[src/rtl/execute_stage.sv]
// Execute stage of a 5-stage MIPS-style pipeline: operand forwarding, ALU,
// a sequential shift-add multiplier that stalls the front end, and the E/M register.
module execute_stage #(
  parameter int WIDTH             = 32,
  parameter int ALU_Control_width = 3,
  parameter int Reg_width         = 5
) (
  input  logic                         CLK,
  input  logic                         RST,
  input  logic [ALU_Control_width-1:0] ALUControlE,
  input  logic                         RegWriteE,
  input  logic                         MemtoRegE,
  input  logic                         MemWriteE,
  input  logic                         RegDstE,
  input  logic                         ALUSrcE,
  input  logic                         MulE,
  input  logic [WIDTH-1:0]             RD1_E,
  input  logic [WIDTH-1:0]             RD2_E,
  input  logic [WIDTH-1:0]             SignImmE,
  input  logic [Reg_width-1:0]         RtE,
  input  logic [Reg_width-1:0]         RdE,
  input  logic [1:0]                   ForwardAE,
  input  logic [1:0]                   ForwardBE,
  input  logic [WIDTH-1:0]             ResultW,
  output logic                         StallMul,
  output logic                         RegWriteM,
  output logic                         MemtoRegM,
  output logic                         MemWriteM,
  output logic [WIDTH-1:0]             ALUOutM,
  output logic [WIDTH-1:0]             WriteDataM,
  output logic [Reg_width-1:0]         WriteRegM
);

  localparam logic [ALU_Control_width-1:0] ALU_AND = ALU_Control_width'(3'b000);
  localparam logic [ALU_Control_width-1:0] ALU_OR  = ALU_Control_width'(3'b001);
  localparam logic [ALU_Control_width-1:0] ALU_ADD = ALU_Control_width'(3'b010);
  localparam logic [ALU_Control_width-1:0] ALU_SUB = ALU_Control_width'(3'b110);
  localparam logic [ALU_Control_width-1:0] ALU_SLT = ALU_Control_width'(3'b111);
  localparam logic [4:0]                   LAST_STEP = 5'(WIDTH - 1);

  typedef enum logic [1:0] {IDLE, BUSY, DONE} mul_state_t;

  mul_state_t           state_reg, state_next;
  logic [4:0]           count_reg, count_next;
  logic [WIDTH-1:0]     mcand_reg, mcand_next;
  logic [WIDTH-1:0]     mplier_reg, mplier_next;
  logic [WIDTH-1:0]     acc_reg, acc_next;

  logic [WIDTH-1:0]     src_a, fwd_b, src_b, alu_result;
  logic [Reg_width-1:0] write_reg_e;
  logic                 stall;

  logic                 reg_write_next, mem_to_reg_next, mem_write_next;
  logic [WIDTH-1:0]     alu_out_next, write_data_next;
  logic [Reg_width-1:0] write_reg_next;

  // Select 2'b11 falls through to the register-file value.
  always_comb begin
    case (ForwardAE)
      2'b01:   src_a = ResultW;
      2'b10:   src_a = ALUOutM;
      default: src_a = RD1_E;
    endcase
    case (ForwardBE)
      2'b01:   fwd_b = ResultW;
      2'b10:   fwd_b = ALUOutM;
      default: fwd_b = RD2_E;
    endcase
  end

  assign src_b       = ALUSrcE ? SignImmE : fwd_b;
  assign write_reg_e = RegDstE ? RdE : RtE;

  always_comb begin
    case (ALUControlE)
      ALU_ADD: alu_result = src_a + src_b;
      ALU_SUB: alu_result = src_a - src_b;
      ALU_AND: alu_result = src_a & src_b;
      ALU_OR:  alu_result = src_a | src_b;
      ALU_SLT: alu_result = {{(WIDTH-1){1'b0}}, ($signed(src_a) < $signed(src_b))};
      default: alu_result = '0;
    endcase
  end

  always_comb begin
    state_next      = state_reg;
    count_next      = count_reg;
    mcand_next      = mcand_reg;
    mplier_next     = mplier_reg;
    acc_next        = acc_reg;
    stall           = 1'b0;
    reg_write_next  = RegWriteE;
    mem_to_reg_next = MemtoRegE;
    mem_write_next  = MemWriteE;
    alu_out_next    = alu_result;
    write_data_next = fwd_b;
    write_reg_next  = write_reg_e;

    case (state_reg)
      IDLE: begin
        if (MulE) begin
          stall           = 1'b1;
          mcand_next      = src_a;
          mplier_next     = src_b;
          acc_next        = '0;
          count_next      = '0;
          reg_write_next  = 1'b0;
          mem_to_reg_next = 1'b0;
          mem_write_next  = 1'b0;
          alu_out_next    = '0;
          write_data_next = '0;
          write_reg_next  = '0;
          state_next      = BUSY;
        end
      end
      BUSY: begin
        stall           = 1'b1;
        if (mplier_reg[0]) acc_next = acc_reg + mcand_reg;
        mcand_next      = mcand_reg << 1;
        mplier_next     = mplier_reg >> 1;
        count_next      = count_reg + 5'd1;
        reg_write_next  = 1'b0;
        mem_to_reg_next = 1'b0;
        mem_write_next  = 1'b0;
        alu_out_next    = '0;
        write_data_next = '0;
        write_reg_next  = '0;
        if (count_reg == LAST_STEP) state_next = DONE;
      end
      DONE: begin
        // Operands were frozen by the stall, so the control bits still belong to the multiply.
        alu_out_next = acc_reg;
        state_next   = IDLE;
      end
      default: state_next = IDLE;
    endcase
  end

  assign StallMul = stall & ~RST;

  always_ff @(posedge CLK or posedge RST) begin
    if (RST) begin
      state_reg  <= IDLE;
      count_reg  <= '0;
      mcand_reg  <= '0;
      mplier_reg <= '0;
      acc_reg    <= '0;
    end else begin
      state_reg  <= state_next;
      count_reg  <= count_next;
      mcand_reg  <= mcand_next;
      mplier_reg <= mplier_next;
      acc_reg    <= acc_next;
    end
  end

  always_ff @(posedge CLK or posedge RST) begin
    if (RST) begin
      RegWriteM  <= 1'b0;
      MemtoRegM  <= 1'b0;
      MemWriteM  <= 1'b0;
      ALUOutM    <= '0;
      WriteDataM <= '0;
      WriteRegM  <= '0;
    end else begin
      RegWriteM  <= reg_write_next;
      MemtoRegM  <= mem_to_reg_next;
      MemWriteM  <= mem_write_next;
      ALUOutM    <= alu_out_next;
      WriteDataM <= write_data_next;
      WriteRegM  <= write_reg_next;
    end
  end

endmodule
[config.mk]
export PLATFORM = asap7
export DESIGN_NAME = execute_stage
export DESIGN_NICKNAME = d
export VERILOG_FILES = /design/src/rtl/execute_stage.sv
export SDC_FILE = /design/constraint.sdc
export NUM_CORES = 1
export LEC_CHECK = 0
export BUFFER_PORTS_ARGS = -buffer_cell BUFx2_ASAP7_75t_R
export CAP_MARGIN = 20
export CORE_MARGIN = 2.5
export CORE_UTILIZATION = 40
export CORNER = TC
export CTS_CLUSTER_SIZE = 20
export DETAILED_ROUTE_END_ITERATION = 16
export SLEW_MARGIN = 20
export SYNTH_ARGS = -nofsm -noshare
export SYNTH_HDL_FRONTEND = slang
export SYNTH_SLANG_ARGS = --single-unit
[constraint.sdc]
# times in ps, capacitances in fF
create_clock -name CLK -period 820 [get_ports CLK]
set_input_delay 41 -clock CLK [delete_from_list [all_inputs] [get_ports CLK]]
set_output_delay 41 -clock CLK [all_outputs]
set_load 5 [all_outputs]
==> results of run 1 <==
==> cell usage in the layout, fill, tap and decap left out, types with 25 or more instances in the layout <==
cell type / n
BUFx2: 304
NAND2x1: 224
DFFASRHQNx1: 175
TIEHIx1: 175
AO21x1: 165
OA21x2: 164
INVx1: 158
OAI21x1: 155
AND2x2: 138
OR3x1: 80
OR2x2: 80
AO32x1: 67
MAJx2: 67
AND3x1: 66
NOR2x1: 61
XNOR2x2: 55
AOI211x1: 48
XOR2x2: 44
OA211x2: 39
AO31x2: 35
OA31x2: 34
AOI21x1: 28
AO211x2: 26
AO22x1: 25
==> layer usage <==
metal  global-route usage  vias to the layer above  share of wire
M1                      -                     8581              -
M3                 0.2175                     1489           0.51
M2                 0.2148                    13420           0.35
M4                0.02655                      297          0.089
M7                      0                        -        0.00034
M5                0.04047                        2          0.057
M6                      0                        2              0
==> final timing paths <==
kind	start	to	slack (ps)	cells after the start
max in group asynchronous	RST	ALUOutM[2]	668	5
min in group asynchronous	RST	acc_reg[23]	3	4
min	ResultW[18]	WriteDataM[18]	0.1	4
max reg2reg	ALUOutM[0]	ALUOutM[18]	186	15
max	ALUOutM[0]	ALUOutM[18]	186	15
min reg2reg	mplier_reg[8]	mplier_reg[8]	55	1
==> metrics by stage <==
stage	utilization	total power, mW
2_1_floorplan	-	1.340
3_3_place_gp	0.4343	1.457
3_5_place_dp	0.4343	1.468
4_1_cts	0.4538	1.774
5_1_grt	0.4558	1.841
6_report	0.4558	1.779
==> final cells by class <==
type / instances / area, sq um / area share
multi-input combinational: 1742 / 200.0 / 0.6203
clock inverter: 15 / 3.791 / 0.01176
tie: 175 / 7.655 / 0.02374
sequential: 175 / 66.34 / 0.2058
tap: 246 / 7.173 / 0.02225
timing repair buffer: 329 / 24.87 / 0.07715
clock buffer: 17 / 5.307 / 0.01646
inverter: 163 / 7.290 / 0.02261
==> worst max-delay path, stage by stage (launching register included) <==
cell and delay [ps]:
DFFASRHQNx1 77, INVx1 37, NAND2x1 27, AO32x1 47, OR2x2 36, NOR2x1 19, FAx1 37, OR2x2 32
AO32x1 33, AND5x1 47, OA31x2 38, AO21x1 48, AO21x1 28, XNOR2x2 35, AO32x1 31, AO222x2 40
==> what timing repair did <==
| action | in CTS | in global routing |
|---|---|---|
| hold endpoints to repair | 71 | 13 |
| hold buffers | 64 | 16 |
| resized for setup | 0 | 0 |
==> logic make-up (layout without fill, tap and decap cells) <==
family | count (synthesis) | after routing | synth area share
AO/OA/AOI/OAI | 843 | 843 | 0.3733
XOR/XNOR | 101 | 101 | 0.05648
adder cells (fa/ha/maj) | 71 | 71 | 0.03344
buffers and inverters | 328 | 524 | 0.07287
flip-flops | 175 | 175 | 0.2309
other | 1 | 175 | 0.0001522
AND/OR/NAND/NOR | 727 | 727 | 0.2329
==> report_power, final <==
| part | internal [mW] | switching [mW] | leakage (nW) |
|---|---|---|---|
| Combinational | 0.514 | 0.531 | 188 |
| Sequential | 0.326 | 0.109 | 27.6 |
| Clock | 0.155 | 0.143 | 11.3 |
==> reports/results.tsv, run 1 <==
metric	value	unit
# IOs	226	
post-synth design cell area	287.3	sq um
Final Hold Viols	0	
via count	23800	
total congestion overflow	0	
measured slew at the worst slew-check pin	244.6	ps
TNS Setup	0	ps
most common cell in the netlist	NAND2x1	
Avg Vias per Cell	8.314	
Worst-path clk slew	19	ps
row count	98	
Max clock buf depth	2	
initial core utilization	0.4062	
# diodes	0	
# nets final	2760	
routed length per placed instance	3.110	microns
share of cells above drive strength 1	0.4079	
Mean Syn Cell Area	0.1279	sq um
CORE AREA	707.3	sq um
sequential share of the synthesized area	0.2309	
area leader, netlist	DFFASRHQNx1	
max-slew headroom at the worst pin	0.2355	
Die Y	31.80	microns
Synth area leaders	DFFASRHQNx1, NAND2x1, OAI21x1	
final worst clock skew	17.19	ps
Global Route Usage Sum	0.1028	
Routed Antenna Nets	0	
CTS tree	done	
main flop type after synthesis	DFFASRHQNx1	
status	finished, final reports clean	
max-cap violations	0	
post-layout min period	634.3	ps
Root Buffer	BUFx8	
Inserted Clock Buffers	17	
dpl ws	130.5	ps
fill cell count	3709	
Total Routed Length	8901	microns
First-pass DRT Iterations	4	
period utilization	0.7735	
cells after synthesis	2246	
final worst-path setup slack	185.7	ps
gp weighted congestion	0.6375	
VDD IR max	2484	uV
largest net degree at the start of global routing	125	
most instantiated cells after synthesis	NAND2x1, DFFASRHQNx1, AO21x1	
Die Span X	31.80	microns
final instance area	322.4	sq um
Cells after DPL	2748	
#FFs+latches synth	175	
fraction of registers with async set/reset	1.000	
worst-skew pair later-pin latency	95	ps
DRC viols	0	
global-route wire length before repair	12890	microns
vias in the first global route	21230	
power per cell area	5519	nW/um^2
final hold slack	0.1013	ps
Unique masters post-synth	50	
RSZ-0062 raised after global routing	no	
clk sink count	175	
H-tree depth	4	
Syn. warnings	1	
non-filler cells, final	2862	
Slew Limit Fails	0	
CP max FO	7	
Setup crit end kind	register	
DRT M2 WL	3079	microns
worst min path class	primary input to register	
Detail Placement HPWL	7048	microns
Area after DPL	307.2	sq um
crit start category	register	
final setup vio count	0	
IO buf count	225	
Post-CTS Setup Inserts	0	
routed length on M4	791	microns
f_max	1.577	GHz
CP arrival	709	ps
top-area cell type share of the netlist area	0.2309	
Area Growth Syn to Fin	12.22	%
M3 wire len	4515	microns
worst setup path category	register to register	
Lkg Pwr	227.1	nW
Initial DRC Count	543	
die area	1011	sq um
critical path required time	895	ps
Power figures use the tool's default switching activity.
==> run 2, diff against run 1 <==
==> constraint.sdc (replaced) <==
# times in ps, capacitances in fF
create_clock -name CLK -period 510 [get_ports CLK]
set_input_delay 25.5 -clock CLK [delete_from_list [all_inputs] [get_ports CLK]]
set_output_delay 25.5 -clock CLK [all_outputs]
set_load 5 [all_outputs]
==> reports/results.tsv, run 2 (synthesis results as in run 1) <==
metric	value	unit
Clk pwr share	0.165	
# nets final	3114	
max-slew headroom at the worst pin	0.2444	
critical path required time	574	ps
final worst-path setup slack	-18.35	ps
most frequent cells in the layout	BUFx2, BUFx3, NAND2x1, DFFASRHQNx1, TIEHIx1	
row count	98	
Routed Antenna Nets	0	
routed length per placed instance	2.835	microns
Die Y	31.80	microns
f_max	1.893	GHz
Detail Placement HPWL	7461	microns
DRC viols	0	
launch point of the worst path	mcand_reg[0]	
status	finished with violations	
# IOs	226	
failing checks	setup timing	
global-route wire length before repair	13360	microns
power per cell area	8514	nW/um^2
sequential share of power	0.226	
VDD IR max	5092	uV
total congestion overflow	0	
via count	25300	
reg2reg start	mcand_reg[0]	
Area Growth Syn to Fin	24.05	%
Worst-path clk slew	19	ps
Int Pwr	1.732	mW
max-cap violations	0	
worst min path class	primary input to register	
RSZ-0062 raised after global routing	yes	
fill cell count	3694	
CP arrival	592	ps
Die Span X	31.80	microns
Slew Limit Fails	0	
Total Routed Length	9118	microns
CORE AREA	707.3	sq um
Area after DPL	336.0	sq um
# diodes	0	
CTS tree	done	
Lkg Pwr	276.1	nW
Final Util	0.5039	
slowest cell on the critical path	DFFASRHQNx1	
Initial DRC Count	476	
period utilization	1.036	
Avg Vias per Cell	7.868	
die area	1011	sq um
initial core utilization	0.4062	
slowest stage delay, CP	63	ps
IO buf count	225	
measured slew at the worst slew-check pin	241.8	ps
CP max FO	3	
Global Route Usage Sum	0.1061	
non-filler cells, final	3216	
Cells after DPL	3046	
worst-skew pair later-pin latency	89	ps
hold_sp	RD2_E[24]	
vias in the first global route	22940	
First-pass DRT Iterations	4	
final instance area	356.4	sq um
Final Hold Viols	0	
switching part of the total power	0.4291	
most common cell after layout, fill and taps aside	BUFx2	
Max clock buf depth	2	
final worst clock skew	11.49	ps
Inserted Clock Buffers	17	
Root Buffer	BUFx8	
most used cell, CP	OA21x2	
CP cell instances	OR2x2 -> FAx1 -> FAx1 -> MAJx2 -> MAJx2 -> OA31x2 -> OA21x2 -> OA21x2 -> OA31x2 -> OA21x2 -> OA31x2 -> OA21x2 -> XOR2x2 -> AND3x1 -> AO21x1	
final hold slack	5.573	ps
final setup vio count	5	
Setup crit end kind	register	
share of total power in combinational logic	0.609	
H-tree depth	4	
largest net degree at the start of global routing	110	
dpl ws	-20.46	ps
Sw Pwr	1.302	mW
share of cells above drive strength 1	0.4815	
crit start category	register	
post-layout min period	528.3	ps
gp weighted congestion	0.6266	
worst setup path category	register to register	
clk sink count	175	
## run 2: per-layer routing
metal  wire, microns  GRT usage  up-vias
M4               909    0.02962      247
M1                 -          -     9287
M7                 0          0        -
M6                 1          0        0
M5               435    0.03382        5
M3              4742     0.2338     1582
M2              3028     0.2157    14180
## run 2: metrics by stage
| stage | TNS, ps | power, mW |
|---|---|---|
| floorplan | -141.0 | 2.155 |
| CTS | -69.67 | 3.016 |
| finish | -48.66 | 3.034 |
| global route | -151.1 | 3.140 |
| detailed placement | -163.7 | 2.486 |
| global placement | -108.0 | 2.468 |
## run 2: power groups by stage
| stage | Sequential, mW | Combinational [mW] | Clock (mW) |
|---|---|---|---|
| after floorplan | 0.646 | 1.51 | 0 |
| after global placement | 0.693 | 1.78 | 0 |
| after detailed placement | 0.697 | 1.79 | 0 |
| after CTS | 0.689 | 1.82 | 0.506 |
| after global routing | 0.700 | 1.92 | 0.520 |
| final | 0.687 | 1.85 | 0.501 |
## run 2: path summary, 6_finish.rpt
path,to,cells after the start,slack [ps]
hold / removal,WriteDataM[24],5,6
setup / recovery,acc_reg[29],15,-18
setup reg to reg,acc_reg[29],15,-18
max in group asynchronous,WriteDataM[4],7,356
hold reg to reg,mplier_reg[9],1,55
min in group asynchronous,acc_reg[13],6,22
## run 2: layout make-up
class / instances / area, sq um / share of cell area
multi-input cells: 1742 / 200.2 / 0.5617
flip-flops and latches: 175 / 66.34 / 0.1861
repair buffers: 683 / 58.06 / 0.1629
tie cells: 175 / 7.655 / 0.02148
inverters: 163 / 7.392 / 0.02074
well taps: 246 / 7.173 / 0.02013
clock buffers: 17 / 5.307 / 0.01489
clock inverters: 15 / 4.301 / 0.01207
## run 2: worst max-delay path, delay by kind of cell (launching register included)
family	cells	cell delay, ps
xor gates and xnor gates	1	35
adders and majority gates	4	143
AOI/OAI and AO/OA	8	207
DFF	1	63
and+or+nand+nor	2	55
## run 2: what timing repair did
action,in CTS,in global routing
setup buffers,4,11
hold buffers,123,0
gates resized for setup,2,3
endpoints found under the setup margin,11,17
gates cloned,0,0
hold endpoints to repair,77,0
pin swaps,12,21
